--- src/rtl/mux_rr_arbiter_pkg.sv ---
// Shared types for the packet-locked round-robin arbiter.
// The state encoding is one bit: IDLE while arbitrating, BUSY while a packet holds the grant.
package mux_rr_arbiter_pkg;

  typedef enum logic {
    ST_IDLE = 1'b0,
    ST_BUSY = 1'b1
  } state_t;

  localparam int DEF_BITS_ENABLES = 2;
  localparam int DEF_BUS_SIZE     = 8;

endpackage

--- src/rtl/mux.sv ---
// Selects one BUS_SIZE slice of a flattened bus by index.
// No latency; no backpressure.
module mux #(
  parameter int BITS_ENABLES = 2,
  parameter int BUS_SIZE     = 8,
  localparam int NUM_BLOCKS  = 2**BITS_ENABLES
) (
  input  logic [BITS_ENABLES-1:0]        i_en,
  input  logic [NUM_BLOCKS*BUS_SIZE-1:0] i_data,
  output logic [BUS_SIZE-1:0]            o_data
);

  assign o_data = i_data[i_en*BUS_SIZE +: BUS_SIZE];

endmodule

--- src/rtl/rr_pick.sv ---
// Round-robin winner search (purely combinational): first set request above ptr, wrapping.
// No latency; no backpressure.
module rr_pick #(
  parameter int W = 2,
  localparam int N = 2**W
) (
  input  logic [N-1:0] req,
  input  logic [W-1:0] ptr,
  output logic [W-1:0] winner,
  output logic         any
);

  always_comb begin
    logic [W-1:0] idx;
    winner = '0;
    any    = 1'b0;
    idx    = '0;
    // Offset N truncates to 0 and revisits ptr itself as lowest priority.
    for (int k = 1; k <= N; k++) begin
      idx = ptr + W'(k);
      if (!any && req[idx]) begin
        winner = idx;
        any    = 1'b1;
      end
    end
  end

endmodule

--- src/rtl/mux_rr_arbiter.sv ---
// Round-robin N:1 packet arbiter with a one-entry registered output; grant held until last beat.
// Grant one edge after request, beat out one edge after accept; requester ready follows !o_valid | i_ready.
module mux_rr_arbiter
  import mux_rr_arbiter_pkg::*;
#(
  parameter int BITS_ENABLES = DEF_BITS_ENABLES,
  parameter int BUS_SIZE     = DEF_BUS_SIZE,
  localparam int NUM_BLOCKS  = 2**BITS_ENABLES
) (
  input  logic                           i_clock,
  input  logic                           i_reset_n,
  input  logic [NUM_BLOCKS-1:0]          i_req_valid,
  input  logic [NUM_BLOCKS-1:0]          i_req_last,
  input  logic [NUM_BLOCKS*BUS_SIZE-1:0] i_req_data,
  output logic [NUM_BLOCKS-1:0]          o_req_ready,
  output logic [BITS_ENABLES-1:0]        o_sel,
  output logic                           o_valid,
  output logic [BUS_SIZE-1:0]            o_data,
  output logic                           o_last,
  output logic [BITS_ENABLES-1:0]        o_src,
  input  logic                           i_ready,
  output logic                           o_busy
);

  state_t                  state;
  logic [BITS_ENABLES-1:0] rr_ptr;
  logic [BITS_ENABLES-1:0] pick_idx;
  logic                    pick_any;
  logic [BUS_SIZE-1:0]     mux_dat;
  logic                    out_free;
  logic                    accept;

  rr_pick #(.W(BITS_ENABLES)) u_pick (
    .req    (i_req_valid),
    .ptr    (rr_ptr),
    .winner (pick_idx),
    .any    (pick_any)
  );

  mux #(.BITS_ENABLES(BITS_ENABLES), .BUS_SIZE(BUS_SIZE)) u_mux (
    .i_en   (o_sel),
    .i_data (i_req_data),
    .o_data (mux_dat)
  );

  assign out_free = !o_valid || i_ready;
  assign accept   = (state == ST_BUSY) && i_req_valid[o_sel] && out_free;
  assign o_busy   = (state == ST_BUSY);

  always_comb begin
    o_req_ready = '0;
    if (state == ST_BUSY) o_req_ready[o_sel] = out_free;
  end

  always_ff @(posedge i_clock) begin
    if (!i_reset_n) begin
      state   <= ST_IDLE;
      rr_ptr  <= BITS_ENABLES'(NUM_BLOCKS - 1);
      o_sel   <= '0;
      o_valid <= 1'b0;
      o_data  <= '0;
      o_last  <= 1'b0;
      o_src   <= '0;
    end else begin
      case (state)
        ST_IDLE: begin
          // The output stage keeps draining while the next winner is chosen.
          if (i_ready) o_valid <= 1'b0;
          if (pick_any) begin
            o_sel <= pick_idx;
            state <= ST_BUSY;
          end
        end
        ST_BUSY: begin
          if (accept) begin
            o_valid <= 1'b1;
            o_data  <= mux_dat;
            o_last  <= i_req_last[o_sel];
            o_src   <= o_sel;
            if (i_req_last[o_sel]) begin
              rr_ptr <= o_sel;
              state  <= ST_IDLE;
            end
          end else if (i_ready) begin
            o_valid <= 1'b0;
          end
        end
        default: state <= ST_IDLE;
      endcase
    end
  end

endmodule
--- config.mk ---
export PLATFORM = asap7
export DESIGN_NAME = mux_rr_arbiter
export DESIGN_NICKNAME = d
export VERILOG_FILES = /design/src/rtl/mux_rr_arbiter_pkg.sv /design/src/rtl/mux.sv /design/src/rtl/rr_pick.sv /design/src/rtl/mux_rr_arbiter.sv
export SDC_FILE = /design/constraint.sdc
export NUM_CORES = 1
export LEC_CHECK = 0
export CORE_AREA = 1 1 7.5 7.7
export CORNER = WC
export CTS_CLUSTER_DIAMETER = 8
export DETAILED_ROUTE_END_ITERATION = 12
export DIE_AREA = 0 0 8.5 8.7
export DONT_BUFFER_PORTS = 1
export GPL_TIMING_DRIVEN = 0
export PLACE_DENSITY = 0.64
export SLEW_MARGIN = 15
export SYNTH_ARGS = -nofsm -noshare
export SYNTH_HDL_FRONTEND = slang
export SYNTH_SLANG_ARGS = --single-unit
--- constraint.sdc ---
# times in ps, capacitances in fF
create_clock -name i_clock -period 390 [get_ports i_clock]
set_clock_uncertainty 15 [all_clocks]
set_input_delay 78 -clock i_clock [delete_from_list [all_inputs] [get_ports i_clock]]
set_output_delay 78 -clock i_clock [all_outputs]
set_load 1 [all_outputs]
==> flow_summary.toml, run 1 <==
[die]
floorplan.die_area_um2 = 74.0
dieHeight_um = 8.70
die_w_um = 8.50
i_o_pin_count = 62
initial_core_util_pct = 47.7
cell_row_count = 24
fp.coreArea_um2 = 41.6

[cts]
insertion_delay_ps = 65
ctsHoldBuffers = 0
cts_htree_levels = 1
numCtsBuffers = 3
tritoncts = "built"
clock_sinks = 17
cts_root_buf = "BUFx2_ASAP7_75t_R"
clock_pin_slew_reported_for_the_worst_setup_and_hold_paths_after_clock_tree_synthesis_ps = 45
clk_path_buf_depth = 2

[final_layout]
inserted_diodes = 0
post_route_cells_drive_above_1_share_pct = 39.4
syn2layout_area_growth_pct = 10.6
number_of_nets_in_the_layout = 232

[setup_path]
path_class = "flip-flop to flip-flop"
ff2ff_path_depth = 7
worst-r2r-setup-slack_ps = -14
capturing_element_type_of_the_critical_path = "flip-flop"
setup.worst_path.start_class = "flip-flop"
cp_data_arrival_time_ps = 459
r2r_start = "o_sel[0]$_SDFFE_PN0P_"
crit_fanout = 8
timing_startpoint_of_the_critical_path = "o_sel[0]$_SDFFE_PN0P_"
critical_path_required_ps = 445
timing.rr.end = "rr_ptr[1]$_SDFFE_PN1P_"

[drt]
first_pass_iters = 3
routed-via-count = 1543
totalWireLength_um = 450
drtAntennaViolNets = 0
drt-initial-drc-count = 29
drc = 0
detail_route.vias_per_cell = 6.54
post_drt_wl_per_cell_um = 1.91

[logic_synthesis]
post_synth_instance_area_um2 = 19.9
synth.lib_cells_used.distinct = 27
synth_area_per_cell_um2 = 0.112
synthesis.instances = 177
post_synth_and_or_nand_nor_area_fraction_pct = 21.2
ys_seq_elements = 17
synth-adder-area-share_pct = 0
synthesis.nets = 220
synth_sequential_area_ratio_pct = 24.9
synth-compound-area-share_pct = 32.8
yosys_warnings = 1
synth_xor_xnor_area_share_pct = 0
synth_comb_area_leader = "compound AO/OA/AOI/OAI gates"

[timing]
holdWs_ps = 6.04
drv_slew = 0
post-route-period-util_pct = 104
finalHoldViolations = 0
min_period_ps = 404
worstMarginPinSlew_ps = 85.1
grt_setup_unrepaired = "true"
slew_headroom_pct = 73.4
layout_setup_ws_ps = -13.7
max_clock_freq_ghz = 2.48
finalSetupViolations = 13

[power]
irDropWorstVdd_v = 0.00126
static-leakage-power_nw = 254
total_power_mw = 0.128
power.density_cell_area_mw_per_mm2 = 5820

[global_route]
global_route.usage.total_pct = 7.61
grt_use_m2_pct = 16.2
vias_in_the_first_global_route = 1522
grt_first_pass_wirelength_um = 697
pin_count_of_the_biggest_net_entering_global_routing = 11
globalRoutem3Util_pct = 13.1
grt-busiest-layer = "M2"
grt.overflow.total = 0
grt_util_m4_pct = 3.67

[placement]
globalplace.congestion = 0.521
port_buffers = 0
place_hpwl_um = 354

[hold_path]
timing.hold.worst_path_depth = 2
worstHoldPathType = "input pin to flip-flop"
holdCritStartpoint = "i_reset_n"
hold_path_end = "o_busy$_SDFF_PN0_"

[run_status]
violations = "setup timing"
run_status = "finished with violations"

[job]
maxCapViolCount = 0
## cell usage after synthesis, drive strengths merged
library cell / number / area, um^2
AO221: 2 / 0.292
OR3: 5 / 0.437
NOR3: 3 / 0.612
OR4: 2 / 0.204
NAND2: 21 / 1.84
BUF: 20 / 2.38
NOR2: 4 / 0.350
AND4: 1 / 0.102
INV: 40 / 1.81
AOI211: 1 / 0.175
AND3: 2 / 0.175
AOI21: 3 / 0.350
AND2: 3 / 0.321
OA21: 3 / 0.306
DFFHQN: 17 / 4.96
OR2: 2 / 0.175
OA211: 31 / 3.62
OAI21: 10 / 1.17
AO21: 7 / 0.612
## power breakdown
part,internal [mW],switching (mW),leakage [nW]
combinational,0.0293,0.0272,203
sequential,0.0480,0.00277,47.7
clock,0.00812,0.0123,3.77
total,0.0854,0.0423,254
## how the worst max path moves through the flow
stage | end | slack (ps)
5_1_grt | o_req_ready[0] | -25
4_1_cts | o_req_ready[3] | -15
6_report | rr_ptr[1]$_SDFFE_PN1P_ | -14
3_3_place_gp | o_data[7]$_SDFFE_PN0P_ | -40
3_5_place_dp | o_data[7]$_SDFFE_PN0P_ | -44
2_1_floorplan | o_src[0]$_SDFFE_PN0P_ | -19
## kinds of logic (layout without fill, tap and decap cells)
group | after synthesis | in the layout
flops | 17 | 17
buf+inv | 60 | 71
simple gates | 43 | 43
compound gates | 57 | 57
## worst max-delay path, stage by stage, from the launching register on
cell	delay (ps)
DFFHQNx1_ASAP7_75t_R	102
BUFx3_ASAP7_75t_R	45
INVx5_ASAP7_75t_R	18
AOI211x1_ASAP7_75t_R	46
OR3x1_ASAP7_75t_R	60
BUFx6f_ASAP7_75t_R	35
OR4x1_ASAP7_75t_R	58
OA21x2_ASAP7_75t_R	28
## timing repair
action | 4_1_cts | 5_1_grt
setup endpoints to repair | 16 | 15
pin swaps | 17 | 11
setup buffers | 10 | 5
cloned | 1 | 1
gates resized for setup | 5 | 7
## layout by cell type, fill, tap and decap left out, drive strengths merged
master and instances:
OAI21 10, OA21 3, AOI21 3, AND4 1, AND2 3, OA211 31, AND3 2, OR2 2
NAND2 21, BUF 30, OR3 5, NOR3 3, OR4 2, AOI211 1, AO221 2, DFFHQN 17
INV 41, AO21 7, NOR2 4
## cell type report
type                    instances  area [um^2]
flip-flops and latches         17         4.96
fillers                       256         19.7
clock buffers                   4        0.292
well taps                      48         1.40
plain buffers                  10         1.20
multi-input cells             100         10.8
repair buffers                 16         1.47
repair inverters                1       0.0583
inverters                      40         1.82
## sequential cells by signal, summed over array words and instances, names as in the netlist
register / count
o_last: 1
o_src: 2
o_sel: 2
o_valid: 1
rr_ptr: 2
o_data: 8
o_busy: 1
## metrics by stage
stage          worst slack, ps  instance area, um^2  setup TNS [ps]  util, %  instances
2_1_floorplan            -19.2                 19.9            -172        -        177
3_3_place_gp             -40.4                 21.3            -457     51.1        225
3_5_place_dp             -44.4                 21.3            -501     51.1        225
4_1_cts                  -15.4                 21.5           -42.7     51.7        231
5_1_grt                  -25.3                 22.0            -269     52.8        236
6_report                 -13.7                 22.0           -65.3     52.8        236
## layer usage
layer	share of wire, %	routed length [um]
M4	13	58
M6	0	0
M7	0	0
M5	10	46
M3	41	184
M2	36	160
(Power assumes the default switching activity.)
==> run 2: changes to the inputs <==
--- a/config.mk
+++ b/config.mk
@@ -5,14 +5,15 @@
 export SDC_FILE = /design/constraint.sdc
 export NUM_CORES = 1
 export LEC_CHECK = 0
-export CORE_AREA = 1 1 7.5 7.7
+export ABC_AREA = 1
+export CORE_AREA = 1 1 7.3 7.5
 export CORNER = WC
 export CTS_CLUSTER_DIAMETER = 8
 export DETAILED_ROUTE_END_ITERATION = 12
-export DIE_AREA = 0 0 8.5 8.7
+export DIE_AREA = 0 0 8.3 8.5
 export DONT_BUFFER_PORTS = 1
 export GPL_TIMING_DRIVEN = 0
-export PLACE_DENSITY = 0.64
+export PLACE_DENSITY = 0.62
 export SLEW_MARGIN = 15
 export SYNTH_ARGS = -nofsm -noshare
 export SYNTH_HDL_FRONTEND = slang
==> constraint.sdc (replaced) <==
# times in ps, capacitances in fF
create_clock -name i_clock -period 421 [get_ports i_clock]
set_clock_uncertainty 15 [all_clocks]
set_input_delay 84.2 -clock i_clock [delete_from_list [all_inputs] [get_ports i_clock]]
set_output_delay 84.2 -clock i_clock [all_outputs]
set_load 1 [all_outputs]
==> flow_summary.toml, run 2 <==
[run_status]
run_status = "finished, final reports clean"

[die]
initial_core_util_pct = 48.8
die_w_um = 8.30
cell_row_count = 23
dieHeight_um = 8.50
i_o_pin_count = 62
floorplan.die_area_um2 = 70.6
fp.coreArea_um2 = 38.9

[logic_synthesis]
synth_comb_area_leader = "compound AO/OA/AOI/OAI gates"
synth-adder-area-share_pct = 0
ys_seq_elements = 17
synthesis.nets = 207
synthesis.instances = 164
yosys_warnings = 1
post-synth-top-area-fraction_pct = 26.1
synth.lib_cells_used.distinct = 23
asyncSetResetFlopFracSynth_pct = 0
synth_top_cells_by_count = "NOR2x1_ASAP7_75t_R, INVx1_ASAP7_75t_R, AOI22x1_ASAP7_75t_R, DFFHQNx1_ASAP7_75t_R, NAND2x1_ASAP7_75t_R"
synth.largest_area_cell = "DFFHQNx1_ASAP7_75t_R"
post_synth_instance_area_um2 = 19.0
ys_top_cells_by_area = "DFFHQNx1_ASAP7_75t_R, AOI22x1_ASAP7_75t_R, NOR2x1_ASAP7_75t_R"
synth-compound-area-share_pct = 31.9
post_synth_and_or_nand_nor_area_fraction_pct = 31.5
synth_area_per_cell_um2 = 0.116
synth_xor_xnor_area_share_pct = 0.844
synth_most_common_cell = "NOR2x1_ASAP7_75t_R"
synth_sequential_area_ratio_pct = 26.1
most_instantiated_flip_flop_cell_in_the_synthesis_netlist = "DFFHQNx1_ASAP7_75t_R"

[power]
static-leakage-power_nw = 277
irDropWorstVdd_v = 0.00206
power.density_cell_area_mw_per_mm2 = 6930

[drt]
post_drt_wl_per_cell_um = 1.71
totalWireLength_um = 401
m4RoutedLength_um = 49
drtAntennaViolNets = 0
routed-via-count = 1447
detailroute.wirelength.m3_um = 174
detail_route.vias_per_cell = 6.18
drt-initial-drc-count = 4
drc = 0
first_pass_iters = 3
drt_m2_wl_um = 138

[timing]
layout_setup_ws_ps = 3.73
finalSetupViolations = 0
worstMarginPinSlew_ps = 92.3
drv_slew = 0
grt_setup_unrepaired = "true"
slew_headroom_pct = 71.1
min_period_ps = 417
max_clock_freq_ghz = 2.40
finalHoldViolations = 0
holdWs_ps = 19.4
post-route-period-util_pct = 99.1

[final_layout]
post_route_cells_drive_above_1_share_pct = 30.9
largest_reg_flops = 8
registers.top_by_ff_count = "o_data"
nFillCells = 215
syn2layout_area_growth_pct = 20.6
inserted_diodes = 0
number_of_nets_in_the_layout = 232
most-common-layout-cells = "INVx1_ASAP7_75t_R, NOR2x1_ASAP7_75t_R, BUFx2_ASAP7_75t_R"

[setup_path]
worst_path_max_delay_cell = "DFFHQNx1_ASAP7_75t_R"
capturing_element_type_of_the_critical_path = "flip-flop"
path_class = "flip-flop to flip-flop"
crit_path_max_incr_delay_ps = 117
critical_path_required_ps = 451
setup.worst_path.start_class = "flip-flop"
crit_fanout = 5
cp_data_arrival_time_ps = 447
cp_cell_sequence = "INVx3 -> NOR2x2 -> AO22x2 -> OAI21x1 -> NOR2x2 -> INVx3 -> NAND2x2 -> NAND2x2"

[global_route]
grt.overflow.total = 0
global_route.usage.total_pct = 7.25
grt_first_pass_wirelength_um = 634
vias_in_the_first_global_route = 1484
pin_count_of_the_biggest_net_entering_global_routing = 11

[hold_path]
worstHoldPathType = "input pin to flip-flop"

[placement]
globalplace.congestion = 0.499
port_buffers = 0
place_worst_setup_slack_ps = -19.9
place_hpwl_um = 314

[cts]
cts_root_buf = "BUFx2_ASAP7_75t_R"
insertion_delay_ps = 67
clk_path_buf_depth = 2
tritoncts = "built"
clock_pin_slew_reported_for_the_worst_setup_and_hold_paths_after_clock_tree_synthesis_ps = 50
clock_sinks = 17
cts_htree_levels = 1
numCtsBuffers = 3

[job]
maxCapViolCount = 0
[run 2: repair_timing]
action / 4_1_cts / 5_1_grt
endpoints found under the setup margin: 18 / 19
gates resized for setup: 9 / 10
hold buffers: 1 / 0
setup buffers: 9 / 10
pin swaps: 2 / 8
endpoints found under the hold margin: 2 / 0
[run 2: per-stage QoR]
stage	area (um^2)	utilization [%]	setup TNS (ps)	power [mW]	cells
floorplan	19.0	-	0	0.116	164
global placement	20.3	52.3	-35.0	0.122	210
detailed placement	20.3	52.3	-83.7	0.122	210
CTS	21.8	56.0	-4.15	0.154	224
global route	22.9	58.9	-58.1	0.165	234
finish	22.9	58.9	0	0.159	234
[run 2: layout make-up]
cell class	count	area [um^2]	area share, %
sequential	17	4.96	21.6
inverter	25	1.20	5.22
tap	46	1.34	5.85
buffer	7	0.889	3.88
timing repair buffer	20	1.56	6.81
clock buffer	4	0.423	1.84
multi-input combinational	115	12.6	54.8
[run 2: worst paths after layout]
path              slack (ps)  depth (start not counted)                  start                     end
hold reg to reg           71                          1  o_src[0]$_SDFFE_PN0P_   o_src[0]$_SDFFE_PN0P_
setup reg to reg           4                          8  o_sel[1]$_SDFFE_PN0P_  rr_ptr[0]$_SDFFE_PN1P_
hold / removal            19                          2                i_ready      o_valid$_SDFF_PN0_
setup / recovery           4                          8  o_sel[1]$_SDFFE_PN0P_  rr_ptr[0]$_SDFFE_PN1P_
[run 2: logic make-up (layout without fill, tap and decap cells)]
kind of cell | after synthesis | count (layout)
DFF | 17 | 17
buffers and inverters | 32 | 56
xor gates and xnor gates | 1 | 1
and+or+nand+nor | 65 | 65
AOI/OAI and AO/OA | 49 | 49
[run 2: per-layer routing]
layer,vias up,GRT usage (%),share of wire (%)
M1,591,-,-
M2,724,14.7,34
M3,98,13.3,43
M4,34,3.39,12
M5,0,4.55,9.7
M6,0,0,0
M7,-,0,0
[run 2: critical path: cells and delay by family, from the launching register on]
family          cells  cell delay [ps]
compound gates      2               91
buf+inv             2               64
flops               1              117
simple gates        4              105
[run 2: power by group]
group	switching [mW]	internal (mW)	total, mW
combinational	0.0451	0.0364	0.0817
sequential	0.00396	0.0477	0.0517
clock	0.0120	0.0135	0.0255
total	0.0610	0.0976	0.159
==> run 3: changes to the inputs <==
--- a/config.mk
+++ b/config.mk
@@ -14,6 +14,7 @@
 export DONT_BUFFER_PORTS = 1
 export GPL_TIMING_DRIVEN = 0
 export PLACE_DENSITY = 0.62
+export REMOVE_ABC_BUFFERS = 1
 export SLEW_MARGIN = 15
 export SYNTH_ARGS = -nofsm -noshare
 export SYNTH_HDL_FRONTEND = slang
==> flow_summary.toml, run 3 (synthesis gave the netlist of run 2 again) <==
[hold_path]
hold_path_end = "o_valid$_SDFF_PN0_"
timing.hold.worst_path_depth = 2
worstHoldPathType = "input pin to flip-flop"
holdCritStartpoint = "i_ready"

[die]
fp.coreArea_um2 = 38.9
die_w_um = 8.30
i_o_pin_count = 62
dieHeight_um = 8.50
floorplan.die_area_um2 = 70.6
initial_core_util_pct = 48.8
cell_row_count = 23

[cts]
insertion_delay_ps = 64
cts_htree_levels = 1
tritoncts = "built"
clock_pin_slew_reported_for_the_worst_setup_and_hold_paths_after_clock_tree_synthesis_ps = 45
cts_root_buf = "BUFx2_ASAP7_75t_R"
clk_path_buf_depth = 2
numCtsBuffers = 3
clock_sinks = 17

[drt]
detailroute.wirelength.m3_um = 187
m4RoutedLength_um = 50
routed-via-count = 1467
drt-initial-drc-count = 43
drt_m2_wl_um = 153
drtAntennaViolNets = 0
post_drt_wl_per_cell_um = 1.77
drc = 0
detail_route.vias_per_cell = 6.24
totalWireLength_um = 415
first_pass_iters = 4

[setup_path]
r2r_start = "o_sel[1]$_SDFFE_PN0P_"
capturing_element_type_of_the_critical_path = "flip-flop"
worst_path_max_delay_cell = "DFFHQNx2_ASAP7_75t_R"
critical_path_required_ps = 454
cp_cell_sequence = "BUFx3 -> INVx4 -> NOR2x2 -> AO22x1 -> OAI21x1 -> NOR2x2 -> INVx3 -> NAND2x2 -> NAND2x2"
cp_data_arrival_time_ps = 457
worst-r2r-setup-slack_ps = -4
crit_fanout = 5
timing.rr.end = "rr_ptr[1]$_SDFFE_PN1P_"
crit_path_max_incr_delay_ps = 104
setup.worst_path.start_class = "flip-flop"
timing_startpoint_of_the_critical_path = "o_sel[1]$_SDFFE_PN0P_"
ff2ff_path_depth = 9
path_class = "flip-flop to flip-flop"

[global_route]
grt_first_pass_wirelength_um = 651
pin_count_of_the_biggest_net_entering_global_routing = 16
global_route.usage.total_pct = 7.26
grt.overflow.total = 0
vias_in_the_first_global_route = 1442

[placement]
globalplace.congestion = 0.533
place_hpwl_um = 314
post_dp_cell_area_um2 = 19.7
port_buffers = 0
place_worst_setup_slack_ps = -151

[final_layout]
syn2layout_area_growth_pct = 21.4
postLayoutCellArea_um2 = 23.1
inserted_diodes = 0
most-common-layout-cells = "INVx1_ASAP7_75t_R, NOR2x1_ASAP7_75t_R, BUFx2_ASAP7_75t_R"
number_of_nets_in_the_layout = 233
largest_reg_flops = 8
finish.utilization_pct = 59.3
post_route_cells_drive_above_1_share_pct = 32.8
registers.top_by_ff_count = "o_data"

[run_status]
violations = "setup timing"
run_status = "finished with violations"

[timing]
max_clock_freq_ghz = 2.35
finalSetupViolations = 6
worstMarginPinSlew_ps = 188
holdWs_ps = 24.8
layout_setup_ws_ps = -3.65
grt_setup_unrepaired = "true"
setup_tns_final_ps = -7.82
post-route-period-util_pct = 101
min_period_ps = 425
slew_headroom_pct = 41.1
drv_slew = 0
finalHoldViolations = 0

[power]
irDropWorstVdd_v = 0.00243
power.density_cell_area_mw_per_mm2 = 6830
static-leakage-power_nw = 274

[job]
maxCapViolCount = 0
## run 3: area by class of cell
class	count	area, um^2
Clock buffer	4	0.292
Fill cell	227	15.8
Inverter	25	1.27
Multi-Input combinational cell	115	12.6
Sequential cell	17	5.00
Tap cell	46	1.34
Timing Repair Buffer	28	2.58
## run 3: worst max-delay path: cells and delay by family, from the launching register on
| kind | cells | cell delay, ps |
|---|---|---|
| buf+inv | 3 | 84 |
| compound gates | 2 | 99 |
| flops | 1 | 104 |
| simple gates | 4 | 104 |
## run 3: report_power, final
part	internal [mW]	switching, mW
sequential	0.0481	0.00385
clock	0.00752	0.0112
combinational	0.0398	0.0467
## run 3: per-stage QoR
| stage | std cells | total power, mW |
|---|---|---|
| 2_1_floorplan | 157 | 0.112 |
| 3_3_place_gp | 203 | 0.118 |
| 3_5_place_dp | 203 | 0.119 |
| 4_1_cts | 230 | 0.153 |
| 5_1_grt | 235 | 0.164 |
| 6_report | 235 | 0.158 |
## run 3: worst max-delay path by stage
| stage | endpoint | slack, ps | cells past startpoint |
|---|---|---|---|
| after global routing | rr_ptr[1]$_SDFFE_PN1P_ | -18 | 9 |
| after CTS | o_last$_SDFFE_PN0P_ | 0.1 | 8 |
| after floorplan | rr_ptr[0]$_SDFFE_PN1P_ | -91 | 8 |
| after global placement | rr_ptr[0]$_SDFFE_PN1P_ | -146 | 8 |
| final | rr_ptr[1]$_SDFFE_PN1P_ | -4 | 9 |
| after detailed placement | rr_ptr[0]$_SDFFE_PN1P_ | -151 | 8 |
## run 3: metal layers
| metal | track usage (%) | vias up | share of wire, % |
|---|---|---|---|
| M4 | 4.17 | 27 | 12 |
| M6 | 0 | 0 | 0 |
| M1 | - | 593 | - |
| M2 | 15.5 | 744 | 37 |
| M3 | 13.7 | 103 | 45 |
| M7 | 0 | - | 0 |
| M5 | 2.11 | 0 | 5.5 |
## run 3: timing repair
| item | in CTS | in global routing |
|---|---|---|
| pin swaps | 5 | 6 |
| setup buffers | 22 | 4 |
| hold buffers | 1 | 0 |
| gates resized for setup | 9 | 9 |
| endpoints found under the hold margin | 2 | 0 |
| endpoints found under the setup margin | 20 | 15 |
| cloned | 0 | 1 |
